File: config.mk
export PLATFORM = ihp-sg13g2
export DESIGN_NAME = conv_window_reader
export DESIGN_NICKNAME = d
export VERILOG_FILES = /design/src/rtl/conv_window_reader.sv
export SDC_FILE = /design/constraint.sdc
export NUM_CORES = 1
export LEC_CHECK = 0
export ABC_AREA = 1
export ABC_CLOCK_PERIOD_IN_PS = 3300
export BUFFER_PORTS_ARGS = -buffer_cell sg13g2_buf_2
export CAP_MARGIN = 20
export CORE_ASPECT_RATIO = 0.8
export CORE_MARGIN = 22
export CORE_UTILIZATION = 55
export DETAILED_ROUTE_END_ITERATION = 6
export GPL_ROUTABILITY_DRIVEN = 1
export PLACE_DENSITY = 0.81
export SYNTH_ARGS = -nofsm -noshare
export SYNTH_HDL_FRONTEND = slang
export SYNTH_SLANG_ARGS = --single-unit
File: constraint.sdc
create_clock -name i_clk -period 3.3 [get_ports i_clk]
set_input_delay 0.66 -clock i_clk [delete_from_list [all_inputs] [get_ports i_clk]]
set_output_delay 0.66 -clock i_clk [all_outputs]
set_load 0.005 [all_outputs]
File: src/rtl/conv_window_reader.sv
// Walks a 3x3 stride-1 window over a row-major image in a 3-lane synchronous BRAM
// and presents each assembled window to the MAC stage over valid/ready.
module conv_window_reader #(
    parameter int ADDR_WIDTH = 6,
    parameter int RAM_WIDTH  = 8,
    parameter int RAM_PORTS  = 3,
    parameter int IMG_W      = 8,
    parameter int IMG_H      = 8
) (
    input  logic                            i_clk,
    input  logic                            i_rst_n,
    input  logic                            i_start,
    input  logic [ADDR_WIDTH-1:0]           i_base_addr,
    output logic [ADDR_WIDTH*RAM_PORTS-1:0] o_r_addrs,
    input  logic [RAM_WIDTH*RAM_PORTS-1:0]  i_data,
    output logic [RAM_WIDTH*9-1:0]          o_window,
    output logic                            o_valid,
    input  logic                            i_ready,
    output logic [ADDR_WIDTH-1:0]           o_row,
    output logic [ADDR_WIDTH-1:0]           o_col,
    output logic                            o_busy,
    output logic                            o_done
);
    localparam int ROW_BITS = RAM_WIDTH * 3;
    localparam logic [ADDR_WIDTH-1:0] LAST_COL = ADDR_WIDTH'(IMG_W - 3);
    localparam logic [ADDR_WIDTH-1:0] LAST_ROW = ADDR_WIDTH'(IMG_H - 3);

    typedef enum logic [2:0] {IDLE, A0, A1, A2, CAP, VLD, DONE} state_t;

    state_t                  state_reg;
    logic [ADDR_WIDTH-1:0]   tl_reg;
    logic                    col_wrap;
    logic                    last_window;
    logic [ADDR_WIDTH-1:0]   next_tl;

    // Three consecutive addresses of window row k, wrapping modulo the address space.
    function automatic logic [ADDR_WIDTH*3-1:0] row_addrs(input logic [ADDR_WIDTH-1:0] tl,
                                                          input int k);
        logic [ADDR_WIDTH-1:0] a;
        a = tl + ADDR_WIDTH'(k * IMG_W);
        return {a + ADDR_WIDTH'(2), a + ADDR_WIDTH'(1), a};
    endfunction

    assign col_wrap    = (o_col == LAST_COL);
    assign last_window = col_wrap && (o_row == LAST_ROW);
    // Moving from the last column to the next row's first column advances tl by exactly 3.
    assign next_tl     = tl_reg + (col_wrap ? ADDR_WIDTH'(3) : ADDR_WIDTH'(1));

    always_ff @(posedge i_clk or negedge i_rst_n) begin
        if (!i_rst_n) begin
            state_reg <= IDLE;
            tl_reg    <= '0;
            o_r_addrs <= '0;
            o_window  <= '0;
            o_valid   <= 1'b0;
            o_row     <= '0;
            o_col     <= '0;
            o_busy    <= 1'b0;
            o_done    <= 1'b0;
        end else begin
            case (state_reg)
                IDLE: begin
                    if (i_start) begin
                        state_reg <= A0;
                        tl_reg    <= i_base_addr;
                        o_r_addrs <= row_addrs(i_base_addr, 0);
                        o_row     <= '0;
                        o_col     <= '0;
                        o_busy    <= 1'b1;
                    end
                end
                A0: begin
                    o_r_addrs <= row_addrs(tl_reg, 1);
                    state_reg <= A1;
                end
                A1: begin
                    o_window[0 +: ROW_BITS] <= i_data;
                    o_r_addrs <= row_addrs(tl_reg, 2);
                    state_reg <= A2;
                end
                A2: begin
                    o_window[ROW_BITS +: ROW_BITS] <= i_data;
                    state_reg <= CAP;
                end
                CAP: begin
                    o_window[2*ROW_BITS +: ROW_BITS] <= i_data;
                    o_valid   <= 1'b1;
                    state_reg <= VLD;
                end
                VLD: begin
                    if (i_ready) begin
                        o_valid <= 1'b0;
                        if (last_window) begin
                            o_done    <= 1'b1;
                            state_reg <= DONE;
                        end else begin
                            tl_reg    <= next_tl;
                            o_r_addrs <= row_addrs(next_tl, 0);
                            state_reg <= A0;
                            if (col_wrap) begin
                                o_col <= '0;
                                o_row <= o_row + ADDR_WIDTH'(1);
                            end else begin
                                o_col <= o_col + ADDR_WIDTH'(1);
                            end
                        end
                    end
                end
                DONE: begin
                    o_done    <= 1'b0;
                    o_busy    <= 1'b0;
                    state_reg <= IDLE;
                end
                default: state_reg <= IDLE;
            endcase
        end
    end
endmodule

File: ihp-sg13g2_excerpts/config.mk
# From ihp-sg13g2/config.mk (excerpt)
# A value set with ?= is a default, which the design's own settings replace.
export DONT_USE_CELLS += \
sg13g2_lgcp_1 \
sg13g2_sighold \
sg13g2_slgcp_1 \
sg13g2_dfrbp_2
export CORE_MARGIN ?= 17.5
export PLACE_DENSITY ?= 0.65
export MIN_ROUTING_LAYER    ?= Metal2
export MAX_ROUTING_LAYER    ?= Metal5
File: ihp-sg13g2_excerpts/tech.lef
# From ihp-sg13g2/lef/sg13g2_tech.lef (excerpt)
LAYER Metal2
  TYPE ROUTING ;
  DIRECTION VERTICAL ;
  PITCH 0.48 ;
  WIDTH 0.20 ;
END Metal2
LAYER Metal3
  TYPE ROUTING ;
  DIRECTION HORIZONTAL ;
  PITCH 0.42 ;
  WIDTH 0.20 ;
END Metal3
LAYER Metal4
  TYPE ROUTING ;
  DIRECTION VERTICAL ;
  PITCH 0.48 ;
  WIDTH 0.20 ;
END Metal4
LAYER Metal5
  TYPE ROUTING ;
  DIRECTION HORIZONTAL ;
  PITCH 0.42 ;
  WIDTH 0.20 ;
END Metal5
# From ihp-sg13g2/lef/sg13g2_stdcell.lef (excerpt)
SITE CoreSite
  CLASS CORE ;
  SIZE 0.48 BY 3.78 ;
END CoreSite
File: ihp-sg13g2_excerpts/setRC.tcl
# From ihp-sg13g2/setRC.tcl (excerpt)
# kohm/um and pF/um, for estimates until the routed wires are extracted.
set_layer_rc -layer Metal2 -resistance 2.53519E-03 -capacitance 1.69121E-04
set_layer_rc -layer Metal3 -resistance 1.54329E-03 -capacitance 1.82832E-04
set_layer_rc -layer Metal4 -resistance 6.31424E-04 -capacitance 1.66454E-04
set_layer_rc -layer Metal5 -resistance 6.84051E-04 -capacitance 8.57431E-05
set_wire_rc -signal -resistance 2.07259E-03 -capacitance 1.73072E-04
set_wire_rc -clock -resistance 2.48603E-03 -capacitance 1.44812E-04
File: ihp-sg13g2_excerpts/cells.lib
/* Excerpt of the cell library that the flow read, with its values unchanged. It holds, for a
   selection of cell families, the type with the most instances after synthesis of the first run.
   Some cells of the worst setup path after synthesis of the first run are included. Some of that
   path's arcs have their delay table, with only the index points near the path's slews and loads.
   Of an arc's conditions, only those that set its delay on the path are kept. The other tables are
   samples, cut to their first index points. Everything else is left out. */
/* ihp-sg13g2/lib/sg13g2_stdcell_typ_1p20V_25C.lib */
library (sg13g2_stdcell_typ_1p20V_25C) {
  delay_model : table_lookup;
  capacitive_load_unit (1,pf);
  leakage_power_unit : "1pW";
  time_unit : "1ns";
  voltage_unit : "1V";
  input_threshold_pct_fall : 50;
  input_threshold_pct_rise : 50;
  nom_temperature : 25;
  nom_voltage : 1.2;
  output_threshold_pct_fall : 50;
  output_threshold_pct_rise : 50;
  slew_lower_threshold_pct_fall : 20;
  slew_lower_threshold_pct_rise : 20;
  slew_upper_threshold_pct_fall : 80;
  slew_upper_threshold_pct_rise : 80;
  operating_conditions (sg13g2_stdcell_typ_1p20V_25C) {
    process : 1;
    temperature : 25;
    voltage : 1.2;
  }
  power_lut_template (POWER_7x7ds1) {
    variable_1 : input_transition_time;
    variable_2 : total_output_net_capacitance;
  }
  lu_table_template (TIMING_DELAY_7x7ds1) {
    variable_1 : input_net_transition;
    variable_2 : total_output_net_capacitance;
  }
  power_lut_template (passive_POWER_7x1ds1) {
    variable_1 : input_transition_time;
  }
  cell (sg13g2_a21oi_1) {
    area : 9.072;
    cell_leakage_power : 114.477;
    pin (Y) {
      direction : "output";
      function : "!((A1*A2)+B1)";
      internal_power () {
        related_pin : "B1";
        rise_power (POWER_7x7ds1) {
          index_1 ("0.0186, 0.0966, 0.174");
          index_2 ("0.001, 0.0234");
          values ( \
            "0.00220478, 0.00264468", \
            "0.00214634, 0.00240001", \
            "0.00229774, 0.00232475" \
          );
        }
      }
    }
    pin (A1) {
      direction : "input";
      capacitance : 0.00301392;
      rise_capacitance : 0.00298592;
      fall_capacitance : 0.00304192;
    }
    pin (A2) {
      direction : "input";
      capacitance : 0.00304949;
      rise_capacitance : 0.00309582;
      fall_capacitance : 0.00300316;
    }
    pin (B1) {
      direction : "input";
      capacitance : 0.00287829;
      rise_capacitance : 0.0029488;
      fall_capacitance : 0.00280779;
    }
  }
  cell (sg13g2_a22oi_1) {
    area : 10.8486;
    pin (Y) {
      direction : "output";
      function : "!((A1*A2)+(B1*B2))";
      timing () {
        related_pin : "B2";
        timing_sense : negative_unate;
        timing_type : combinational;
        when : "(A1 * !A2)";
        cell_fall (TIMING_DELAY_7x7ds1) {
          index_1 ("0.0186, 0.0966, 0.174");
          index_2 ("0.001, 0.0234, 0.039");
          values ( \
            "0.0346027, 0.128508, 0.192537", \
            "0.0598503, 0.170419, 0.23514", \
            "0.0741788, 0.206527, 0.275347" \
          );
        }
      }
    }
    pin (A1) {
      direction : "input";
      capacitance : 0.00310361;
      rise_capacitance : 0.00308057;
      fall_capacitance : 0.00312665;
    }
    pin (A2) {
      direction : "input";
      capacitance : 0.00309569;
      rise_capacitance : 0.00314706;
      fall_capacitance : 0.00304433;
    }
    pin (B1) {
      direction : "input";
      capacitance : 0.00303787;
      rise_capacitance : 0.00317505;
      fall_capacitance : 0.0029007;
    }
    pin (B2) {
      direction : "input";
      capacitance : 0.00301539;
      rise_capacitance : 0.00307879;
      fall_capacitance : 0.002952;
    }
  }
  cell (sg13g2_buf_4) {
    area : 14.5152;
    pin (X) {
      direction : "output";
      function : "A";
      timing () {
        related_pin : "A";
        timing_sense : positive_unate;
        timing_type : combinational;
        cell_rise (TIMING_DELAY_7x7ds1) {
          index_1 ("0.0186, 0.0966, 0.174");
          index_2 ("0.001, 0.0936");
          values ( \
            "0.0708627, 0.146472", \
            "0.112562, 0.189354", \
            "0.142069, 0.221334" \
          );
        }
      }
    }
    pin (A) {
      direction : "input";
      capacitance : 0.00370215;
      rise_capacitance : 0.0038592;
      fall_capacitance : 0.00354511;
    }
  }
  cell (sg13g2_dfrbpq_1) {
    area : 48.9888;
    cell_leakage_power : 510.516;
    pin (Q) {
      direction : "output";
      function : "IQ";
    }
    pin (CLK) {
      direction : "input";
      capacitance : 0.00276968;
      rise_capacitance : 0.00296935;
      fall_capacitance : 0.00253673;
      internal_power () {
        rise_power (passive_POWER_7x1ds1) {
          index_1 ("0.0186, 0.0966, 0.174");
          values ( \
            "0.0110468, 0.0106605, 0.0106869" \
          );
        }
      }
    }
    pin (D) {
      direction : "input";
      capacitance : 0.00141962;
      rise_capacitance : 0.00140953;
      fall_capacitance : 0.00142972;
    }
    pin (RESET_B) {
      direction : "input";
      capacitance : 0.00508666;
      rise_capacitance : 0.00509659;
      fall_capacitance : 0.00507838;
    }
    ff (IQ,IQN) {
      clear : "RESET_B'";
      clocked_on : "CLK";
      next_state : "D";
    }
  }
  cell (sg13g2_inv_4) {
    area : 10.8864;
    pin (Y) {
      direction : "output";
      function : "!(A)";
      timing () {
        related_pin : "A";
        timing_sense : negative_unate;
        timing_type : combinational;
        cell_rise (TIMING_DELAY_7x7ds1) {
          index_1 ("0.0186, 0.0966");
          index_2 ("0.001, 0.0936");
          values ( \
            "0.01671, 0.0844096", \
            "0.031066, 0.126824" \
          );
        }
      }
    }
    pin (A) {
      direction : "input";
      capacitance : 0.0112211;
      rise_capacitance : 0.0114223;
      fall_capacitance : 0.0110198;
    }
  }
  cell (sg13g2_nand2_1) {
    area : 7.2576;
    cell_leakage_power : 81.2456;
    pin (Y) {
      direction : "output";
      function : "!(A*B)";
      timing () {
        related_pin : "A";
        timing_sense : negative_unate;
        timing_type : combinational;
        cell_rise (TIMING_DELAY_7x7ds1) {
          index_1 ("0.0186, 0.0966, 0.174");
          index_2 ("0.001, 0.0234");
          values ( \
            "0.022718, 0.0868603", \
            "0.0437056, 0.129513", \
            "0.0541793, 0.163308" \
          );
        }
      }
    }
    pin (A) {
      direction : "input";
      capacitance : 0.00288593;
      rise_capacitance : 0.00292764;
      fall_capacitance : 0.00284422;
    }
    pin (B) {
      direction : "input";
      capacitance : 0.00297812;
      rise_capacitance : 0.00309603;
      fall_capacitance : 0.0028602;
    }
  }
  cell (sg13g2_nor2_1) {
    area : 7.2576;
    cell_leakage_power : 82.9235;
    pin (Y) {
      direction : "output";
      function : "!(A+B)";
    }
    pin (A) {
      direction : "input";
      capacitance : 0.00304068;
      rise_capacitance : 0.00301218;
      fall_capacitance : 0.00306918;
    }
    pin (B) {
      direction : "input";
      capacitance : 0.00291906;
      rise_capacitance : 0.00299277;
      fall_capacitance : 0.00284534;
    }
  }
  cell (sg13g2_nor4_1) {
    area : 10.8864;
    pin (Y) {
      direction : "output";
      function : "!(A+B+C+D)";
      timing () {
        related_pin : "D";
        timing_sense : negative_unate;
        timing_type : combinational;
        cell_rise (TIMING_DELAY_7x7ds1) {
          index_1 ("0.0186, 0.0966, 0.174");
          index_2 ("0.001, 0.0234, 0.039");
          values ( \
            "0.0712824, 0.340684, 0.524092", \
            "0.0957404, 0.36616, 0.550425", \
            "0.114737, 0.393262, 0.577371" \
          );
        }
      }
    }
    pin (A) {
      direction : "input";
      capacitance : 0.00298675;
      rise_capacitance : 0.0029524;
      fall_capacitance : 0.00302109;
    }
    pin (B) {
      direction : "input";
      capacitance : 0.003003;
      rise_capacitance : 0.00299387;
      fall_capacitance : 0.00301212;
    }
    pin (C) {
      direction : "input";
      capacitance : 0.00297233;
      rise_capacitance : 0.00298617;
      fall_capacitance : 0.00295848;
    }
    pin (D) {
      direction : "input";
      capacitance : 0.00283259;
      rise_capacitance : 0.00292446;
      fall_capacitance : 0.00274073;
    }
  }
  cell (sg13g2_o21ai_1) {
    area : 9.072;
    pin (Y) {
      direction : "output";
      function : "!((A1+A2)*B1)";
      timing () {
        related_pin : "B1";
        timing_sense : negative_unate;
        timing_type : combinational;
        when : "(!A1 * A2)";
        cell_rise (TIMING_DELAY_7x7ds1) {
          index_1 ("0.0186, 0.0966");
          index_2 ("0.001, 0.0234");
          values ( \
            "0.0262113, 0.103863", \
            "0.049992, 0.147256" \
          );
        }
      }
    }
    pin (A1) {
      direction : "input";
      capacitance : 0.00337155;
      rise_capacitance : 0.00346418;
      fall_capacitance : 0.00327892;
    }
    pin (A2) {
      direction : "input";
      capacitance : 0.0033406;
      rise_capacitance : 0.00352754;
      fall_capacitance : 0.00315366;
    }
    pin (B1) {
      direction : "input";
      capacitance : 0.00320963;
      rise_capacitance : 0.00329962;
      fall_capacitance : 0.00311964;
    }
  }
}
The excerpt's cells in the synthesized netlist of the first run --
Instances and area:
- dfrbpq_1 | number 113, area of all instances 5535.7 sq um
- nor2_1 | number 76, area of all instances 551.6 sq um
- nand2_1 | number 72, area of all instances 522.5 sq um
- a21oi_1 | number 67, area of all instances 607.8 sq um
- o21ai_1 | number 39, area of all instances 353.8 sq um
- a22oi_1 | number 10, area of all instances 108.5 sq um
- buf_4 | number 3, area of all instances 43.5 sq um
- inv_4 | number 2, area of all instances 21.8 sq um
- nor4_1 | number 1, area of all instances 10.9 sq um
- types not in the excerpt (22) | number 162, area of all instances 1422.5 sq um
- total | number 545, area of all instances 9178.7 sq um

Cell delays on the worst setup path before layout of the first run --
OpenSTA, ideal clock, no wires.
Launch: path kind input -> register, input arrival 0.6600 ns
Arcs:
- nor4_1 | timing arc D -> Y, transitions fall -> rise, input slew 0.0000 ns, output load 0.0117 pF, arc delay 0.1935 ns
- nor2_2 | timing arc A -> Y, transitions rise -> fall, input slew 0.2533 ns, output load 0.0056 pF, arc delay 0.0866 ns
- inv_2 | timing arc A -> Y, transitions fall -> rise, input slew 0.0588 ns, output load 0.0117 pF, arc delay 0.0447 ns
- nor2_2 | timing arc A -> Y, transitions rise -> fall, input slew 0.0381 ns, output load 0.0114 pF, arc delay 0.0444 ns
- nand2_1 | timing arc A -> Y, transitions fall -> rise, input slew 0.0322 ns, output load 0.0088 pF, arc delay 0.0500 ns
- nand2_2 | timing arc A -> Y, transitions rise -> fall, input slew 0.0554 ns, output load 0.0224 pF, arc delay 0.0892 ns
- inv_4 | timing arc A -> Y, transitions fall -> rise, input slew 0.0819 ns, output load 0.0186 pF, arc delay 0.0456 ns
- buf_4 | timing arc A -> X, transitions rise -> rise, input slew 0.0373 ns, output load 0.0327 pF, arc delay 0.1069 ns
- a22oi_1 | timing arc B2 -> Y, transitions rise -> fall, input slew 0.0498 ns, output load 0.0031 pF, arc delay 0.0542 ns
- o21ai_1 | timing arc B1 -> Y, transitions fall -> rise, input slew 0.0530 ns, output load 0.0014 pF, arc delay 0.0383 ns
End of the path: arrival time 1.4133 ns, data required time 3.1699 ns, path slack 1.7566 ns

==> reports/metrics.csv, run 1 <==
metric,value,unit
clk_pin_slew,0.03,ns
worstPathMaxFanout,8,
area_delta_synth_final,31.78,%
place_ws,1.210,ns
max_freq,494.1,MHz
syn-num-nets,579,
worstPathArrival,2.26,ns
io_pins,139,
dr.pass1.iters,4,
fin_ws,1.276,ns
cp.required,3.54,ns
hold_viol,0,
root_buffer,buf_8,
numPortBuffers,138,
vias_per_cell,5.881,
crit_path_end_kind,flip-flop,
clock_skew,0.008464,ns
postCtsSetupRepairBufs,0,
tns,0,ns
dpl.cell_count,702,
yosysTopAreaCellShare,0.6031,
ys_warn_count,1,
htreeDepth,5,
worst_ir_drop_vdd,0.009285,V
hold_class,reg2reg,
antenna_found_initial,0,
syn_area,0.009179,mm²
nFillCells,691,
cts_buffers,49,
worstMarginPinSlew,0.4977,ns
top_register,o_window,
clockBufferDepth,3,
period_minus_slack,2.024,ns
final_cells,766,
violations,max-fanout violations,
n_antenna_cell,0,
hold_buffers,0,
drv_fanout,1,
grt_start_max_net_pins,17,
grt_pass1_wl,31.83,mm
n_tap_cell,0,
leakagePower,368.7,nW
synth-seq-cells,113,
slew_headroom,0.8015,
start_kind,flip-flop,
start_util,0.5621,
rsz0062_at_grt,false,
vias,4505,
rows,30,
hpwl,15.38,mm
cts_tree,built,
synth_area_leaders,"dfrbpq_1, a21oi_1, nor2_1",
clock_latency,0.36,ns
routabilityCongestion,0.5384,
ctsResizeCount,0,
overflow,0,
layout-drive-gt1-share,0.3055,
wl_per_cell,26.50,µm
critical_path_class,reg2reg,
postSynthAreaPerCell,16.84,µm²
clock_sinks,113,
core,0.01633,mm²
p_per_area,544.2,mW/mm²
largest_register_ffs,72,
grt_use_total,0.09062,
first_global_vias,4586,
status,"finished, violations left",
ant_nets,0,
finalSetupViolCount,0,
drc,0,
fp.dieW,188.4,µm
synthCells,545,
ys_types,31,
yosysSeqAreaShare,0.6031,
die-area,0.03006,mm²
cap_violations,0,
drt-total-wl,20.30,mm
finalMaxSlewViolations,0,
synth_area_leader_cell,dfrbpq_1,
die_height,159.6,µm
largest_registers,"o_window x72, o_r_addrs x17",
finalNetCount,787,
fin_crit_sh,0.6133,
drtIter0Drc,257,
hold_ws,0.2884,ns
## final timing paths
check | start | depth (start not counted) | slack, ns | end
max | state_reg[2] | 17 | 1.28 | o_r_addrs[16]
min | o_window[50] | 2 | 0.29 | o_window[50]
max reg2reg | state_reg[2] | 17 | 1.28 | o_r_addrs[16]
min reg2reg | o_window[50] | 2 | 0.29 | o_window[50]
max in group asynchronous | i_rst_n | 4 | 1.92 | o_col[1]
min in group asynchronous | i_rst_n | 1 | 0.55 | o_window[34]
## synth_stat cells (all sizes together)
cell type and count:
a21o 2, a21oi 71, a221oi 2, a22oi 10
buf 27, dfrbpq 113, inv 62, mux2 1
nand2 89, nand2b 3, nand3 10, nand3b 1
nand4 3, nor2 86, nor2b 7, nor3 13
nor4 1, o21ai 39, xnor2 3, xor2 2
## stage by stage
stage	area, µm²	total power [mW]	utilization
after floorplan	9179	3.830	-
after global placement	10510	4.507	0.6437
after detailed placement	10510	4.579	0.6437
after CTS	12100	6.616	0.7408
after global routing	12100	6.915	0.7408
final	12100	6.583	0.7408
## layout make-up
class                           count  area (µm²)  area share
Clock buffer                       49        1504      0.1243
Clock inverter                     15       81.65    0.006750
Inverter                           62       362.9     0.03000
Multi-Input combinational cell    343        3025      0.2500
Sequential cell                   113        5536      0.4576
Timing Repair Buffer              184        1588      0.1312
## cells by family (layout without fill, tap and decap cells)
group                     count (synthesis)  after routing  share of synthesized area
xor gates and xnor gates                  5              5                   0.007907
AOI/OAI and AO/OA                       124            124                     0.1288
DFF                                     113            113                     0.6031
and+or+nand+nor                         213            213                     0.1908
buffers and inverters                    89            310                    0.06741
muxes                                     1              1                   0.001977
## critical path: stages (launching register included)
cell      delay, ns
dfrbpq_1       0.23
inv_2          0.08
nor3_2         0.25
buf_1          0.23
inv_4          0.07
nor2_2         0.07
nor2_2         0.04
inv_2          0.06
nor2_2         0.05
nand2_2        0.05
buf_1          0.17
buf_1          0.21
nor2_2         0.09
nor2_2         0.07
o21ai_1        0.08
inv_1          0.05
nand2_1        0.05
nand2_1        0.03
## power by group
| part | internal (mW) | switching, mW | total (mW) |
|---|---|---|---|
| logic | 0.696 | 0.944 | 1.64 |
| registers | 2.69 | 0.245 | 2.93 |
| clock network | 1.45 | 0.562 | 2.01 |
| total | 4.83 | 1.75 | 6.58 |
## layer usage
layer,share of wire,track usage,wire length (µm),up-vias
Metal2,0.57,0.2421,11480,2098
Metal4,0.030,0.002671,614,2
Metal1,-,-,-,2292
Metal5,0.00030,0,6,-
Metal3,0.40,0.1312,8198,113
## placed cells by master (no fill, tap or decap)
cell / netlist / layout
nand2_2: 17 / 17
nand2b_2: 1 / 1
mux2_1: 1 / 1
o21ai_1: 39 / 39
nand3b_1: 1 / 1
xnor2_1: 3 / 3
a221oi_1: 2 / 2
nor3_2: 2 / 2
buf_16: 0 / 16
a22oi_1: 10 / 10
buf_2: 3 / 139
inv_1: 52 / 67
inv_2: 8 / 8
buf_8: 2 / 33
nor2b_2: 2 / 2
nor2b_1: 5 / 5
buf_1: 19 / 45
nand2b_1: 2 / 2
nor2_2: 10 / 10
nor4_1: 1 / 1
nand2_1: 72 / 72
nor3_1: 11 / 11
a21o_1: 2 / 2
inv_4: 2 / 2
dfrbpq_1: 113 / 113
nand3_1: 10 / 10
nand4_1: 3 / 3
a21oi_2: 4 / 4
nor2_1: 76 / 76
xor2_1: 2 / 2
a21oi_1: 67 / 67
No activity file was read; power rests on OpenSTA's default activity.
==> run 2, diff against run 1 <==
ABC_AREA = 0   (was 1)
ABC_CLOCK_PERIOD_IN_PS = 2120   (was 3300)
CORE_UTILIZATION = 54   (was 55)
PLACE_DENSITY = 0.79   (was 0.81)
clock period = 2.12 ns   (was 3.3 ns; I/O delays follow)
==> run 2 against run 1 <==
  * The flow still finishes with violations (max-fanout violations)
  * Die area is 4.8% higher
  * Sequential share of layout area is 1.1 points lower
  * Cell area is 2.4% higher
  * Worst setup slack worse by 0.99 ns
  * Clock skew hardly changed
  * Synthesized area is 4.6% higher
  * Non-clock buffer count is 5 higher
  * Via count is 9.2% lower
  * Fmax is 10% higher
  * Register-to-register slack worse by 0.99 ns
  * First-iteration DRC count is 2.3% lower
  * Critical path type unchanged
  * Highest routed layer unchanged
==> reports/metrics.csv, run 2 <==
metric,value,unit
worst_ir_drop_vdd,0.01825,V
mostFrequentLayoutCell,buf_2,
hpwl,15.54,mm
n_antenna_cell,0,
dpl.cell_count,601,
cpPeakStageDelay,0.40,ns
clock_latency,0.36,ns
slew_headroom,0.7899,
finalNetCount,686,
fin_crit_sh,0.8645,
path_cells,nor2b_2 -> and3_1 -> buf_2 -> nand3_1 -> nand2b_1 -> a221oi_1 -> buf_1 -> mux2_1,
crit_path_end_kind,flip-flop,
final_cells,665,
status,"finished, violations left",
synth-main-ff-cell,dfrbpq_1,
pwr-share-seq,0.438,
top_register,o_window,
first_global_vias,4347,
grt_use_total,0.08992,
area_delta_synth_final,28.97,%
vias_per_cell,6.149,
htreeDepth,5,
r2r_slack,0.29,ns
worstMarginPinSlew,0.5268,ns
layout-drive-gt1-share,0.3143,
fin_util,0.7101,
critical-path-slowest-cell,a221oi_1,
root_buffer,buf_8,
die_height,163.3,µm
mostFrequentLayoutCells,"buf_2, dfrbpq_1, mux2_1",
ys_warn_count,1,
ctsResizeCount,0,
dr.pass1.iters,4,
cap_violations,0,
core,0.01744,mm²
drt-total-wl,21.24,mm
yosys.area_share.simple,0.1191,
synth_area_leaders,"dfrbpq_1, mux2_1, o21ai_1",
cts_buffers,49,
start_kind,flip-flop,
clockPowerShare,0.295,
syn_area,0.009600,mm²
synthTopCellsByCount,"dfrbpq_1, mux2_1, o21ai_1",
antenna_found_initial,0,
rows,31,
critical_path_class,reg2reg,
clock_skew,0.008328,ns
p_int,8.041,mW
synth-xor-area-share,0.02268,
synthMuxAreaShare,0.1625,
vias,4089,
power,10.64,mW
postSynthAreaPerCell,21.48,µm²
synth.most_common_cell,dfrbpq_1,
clk_pin_slew,0.02,ns
fp.dieW,193.1,µm
hold_class,in2reg,
numPortBuffers,138,
postCtsSetupRepairBufs,0,
clockBufferDepth,3,
synth_comb_area_leader,multiplexers,
routabilityCongestion,0.5624,
synth-seq-cells,113,
clock_sinks,113,
grt_pass1_wl,32.03,mm
yosysSeqAreaShare,0.5767,
cp.required,2.36,ns
leakagePower,425.2,nW
ys_types,36,
hold_ws,0.2470,ns
io_pins,139,
grt_start_max_net_pins,17,
wl_per_cell,31.93,µm
drc,0,
synth_compound_area_frac,0.06555,
synthCells,447,
crit_family,simple AND/OR/NAND/NOR gates,
start_util,0.5506,
finalSetupViolCount,0,
worstPathArrival,2.07,ns
max_freq,545.6,MHz
n_tap_cell,0,
syn-num-nets,481,
die-area,0.03152,mm²
drtIter0Drc,251,
rsz0062_at_grt,false,
hold_viol,0,
worstPathMaxFanout,8,
switchingPower,2.603,mW
hold_buffers,0,
finalMaxSlewViolations,0,
p_per_area,859.6,mW/mm²
path_buf_inv,2,
yosysTopAreaCellShare,0.5767,
synth_area_leader_cell,dfrbpq_1,
violations,max-fanout violations,
overflow,0,
drv_fanout,1,
largest_register_ffs,72,
cts_tree,built,
ant_nets,0,
swShare,0.2445,
comb_power_share,0.267,
largest_registers,"o_window x72, o_r_addrs x17",
tns,0,ns
period_minus_slack,1.833,ns
[run 2: per-stage QoR]
stage               setup slack [ns]  instance area [µm²]
floorplan                     0.6133                 9600
global placement              0.3693                10800
detailed placement            0.3450                10800
CTS                           0.2876                12380
global route                  0.1578                12380
finish                        0.2872                12380
[run 2: final cells by class]
cell class                      count  area (µm²)
Sequential cell                   113        5536
Fill cell                         746        5055
Multi-Input combinational cell    287        3551
Timing Repair Buffer              189        1642
Clock buffer                       49        1504
Clock inverter                     15       81.65
Inverter                           12       67.13
[run 2: cell families after synthesis]
kind of cell           after synthesis
flip-flops                         113
multiplexers                        86
AO/OA/AOI/OAI                       63
AND/OR/NAND/NOR                    123
buffers and inverters               47
XOR/XNOR                            15
[run 2: path summary, 6_finish.rpt]
path / from / to / cells after the start
setup / recovery: o_col[2] / o_r_addrs[7] / 8
setup reg to reg: o_col[2] / o_r_addrs[7] / 8
min in group asynchronous: i_rst_n / o_window[64] / 1
max in group asynchronous: i_rst_n / o_window[42] / 4
hold / removal: i_base_addr[2] / tl_reg[2] / 3
hold reg to reg: o_r_addrs[13] / o_r_addrs[13] / 2
[run 2: power groups by stage]
stage	Combinational, mW	Clock, mW	Sequential (mW)
3_3_place_gp	2.76	0	4.63
5_1_grt	3.10	3.27	4.73
3_5_place_dp	2.83	0	4.65
6_report	2.84	3.14	4.66
2_1_floorplan	1.83	0	4.56
4_1_cts	2.87	3.15	4.67
[run 2: per-layer routing]
layer / share of wire / global-route usage / up-vias / wire [µm]
Metal5: 0.0010 / 0 / - / 22
Metal4: 0.019 / 0.001154 / 3 / 408
Metal3: 0.44 / 0.1417 / 69 / 9403
Metal2: 0.54 / 0.2268 / 1939 / 11400
Metal1: - / - / 2078 / -
[run 2: tightest hold or removal path: stages]
cell and delay, ns:
buf_2 0.06, nand2_1 0.03, nand2_1 0.04
==> run 3, diff against run 2 <==
CORE_ASPECT_RATIO = unset   (was 0.8)
==> run 3 against run 2 <==
  * The flow still finishes with violations (max-fanout violations)
  * Die area is 0.23% lower
  * Total power is 13% lower
  * Critical path depth is 1 higher
  * Clock-buffer cell count stayed put
  * Fmax rose by 4.7%
  * Sequential cell count is the same
  * Wire length is 5.4% lower
  * Non-clock buffer count is 1 lower
  * Clock skew down 0.0018 ns
  * Combinational power hardly changed
  * Utilization fell by 4.2 points
  * Cell area down 5.1%
  * Critical path type unchanged
  * Largest cell class unchanged
==> reports/metrics.csv, run 3 (synthesis results as in run 2) <==
metric,value,unit
crit_path_end_kind,flip-flop,
leakagePower,457.3,nW
clk_pin_slew,0.04,ns
final_cells,664,
ctsResizeCount,0,
rsz0062_at_grt,false,
clockPowerShare,0.195,
finalSetupViolCount,0,
start_util,0.5457,
drc,0,
largest_registers,"o_window x72, o_r_addrs x17",
clock_sinks,113,
core,0.01759,mm²
hpwl,15.16,mm
slew_headroom,0.8002,
die_height,177.3,µm
p_per_area,789.9,mW/mm²
nFillCells,788,
pwr-share-seq,0.499,
worstPathArrival,2.05,ns
grt_pass1_wl,30.68,mm
clock_latency,0.42,ns
worst_ir_drop_vdd,0.007702,V
mostFrequentLayoutCells,"buf_2, dfrbpq_1, mux2_1",
ant_nets,0,
drtIter0Drc,212,
hp-start,i_base_addr[2],
fp.dieW,177.3,µm
critical_path_class,reg2reg,
cap_violations,0,
die-area,0.03145,mm²
routabilityCongestion,0.5674,
n_tap_cell,0,
clockBufferDepth,3,
startpoint,o_col[0],
hold_viol,0,
cp.required,2.42,ns
clock_skew,0.006514,ns
status,"finished, violations left",
top_register,o_window,
switchingPower,2.346,mW
vias,4111,
worstPathMaxFanout,8,
grt_use_total,0.08591,
drv_fanout,1,
wl_metal4,462,µm
area_delta_synth_final,22.36,%
htreeDepth,5,
violations,max-fanout violations,
postCtsSetupRepairBufs,0,
tns,0,ns
period_minus_slack,1.751,ns
dpl-instance-area,0.01081,mm²
fin_ws,0.3693,ns
io_pins,139,
dpl.cell_count,600,
swShare,0.2529,
largest_register_ffs,72,
n_antenna_cell,0,
layout-drive-gt1-share,0.3117,
start_kind,flip-flop,
wl_per_cell,30.24,µm
drt-total-wl,20.08,mm
max_freq,571.2,MHz
finalNetCount,685,
hold_buffers,0,
overflow,0,
cts_buffers,49,
fin_crit_sh,0.8258,
numPortBuffers,138,
place_ws,0.3948,ns
grt_start_max_net_pins,17,
hold_ws,0.1829,ns
mostFrequentLayoutCell,buf_2,
antenna_found_initial,0,
root_buffer,buf_4,
p_int,6.932,mW
critical_path.reg2reg.startpoint,o_col[0],
hold_class,in2reg,
stdcell_area,0.01175,mm²
drt-metal2-wl,10.39,mm
dr_wl_metal3,9.201,mm
finalMaxSlewViolations,0,
worstMarginPinSlew,0.5009,ns
dr.pass1.iters,4,
first_global_vias,4314,
comb_power_share,0.306,
vias_per_cell,6.191,
cts_tree,built,
rows,35,
[run 3: stage by stage]
step | util | total power [mW]
after CTS | 0.6678 | 9.340
after floorplan | - | 6.387
after global placement | 0.6144 | 7.408
after detailed placement | 0.6144 | 7.487
after global routing | 0.6678 | 9.767
final | 0.6678 | 9.279
[run 3: final timing paths]
kind                                 endpoint  slack, ns  cells after the start
max in group asynchronous         o_window[7]       1.25                      4
min in group asynchronous        o_r_addrs[5]       0.38                      2
worst min register to register  o_r_addrs[13]       0.28                      2
worst min-delay path                tl_reg[2]       0.18                      3
worst max-delay path            o_r_addrs[11]       0.37                      9
worst max register to register  o_r_addrs[11]       0.37                      9
[run 3: power by group through the flow]
stage / logic [mW] / clock network (mW) / registers [mW]
floorplan: 1.83 / 0 / 4.56
finish: 2.84 / 1.81 / 4.63
global route: 3.10 / 1.95 / 4.71
CTS: 2.87 / 1.83 / 4.64
global placement: 2.79 / 0 / 4.62
detailed placement: 2.83 / 0 / 4.66
[run 3: critical path, stage by stage, from the launching register on]
cell	delay [ns]
dfrbpq_1	0.23
nor2b_2	0.16
and3_1	0.21
buf_2	0.16
a21oi_2	0.10
or4_1	0.18
and3_1	0.14
or4_1	0.23
xnor2_1	0.10
mux2_1	0.11
[run 3: routing by layer]
layer / part of all wire / GRT usage / up-vias
Metal5: 0.0012 / 0 / -
Metal4: 0.023 / 0.001310 / 2
Metal3: 0.46 / 0.1388 / 91
Metal2: 0.52 / 0.2121 / 1942
Metal1: - / - / 2076
[run 3: final cells by class]
class                           count  area, µm²  share of cell area
Inverter                           12      67.13            0.005715
Timing Repair Buffer              188       1655              0.1409
Clock inverter                     15      81.65            0.006951
Multi-Input combinational cell    287       3551              0.3023
Sequential cell                   113       5536              0.4713
Clock buffer                       49      856.4             0.07291
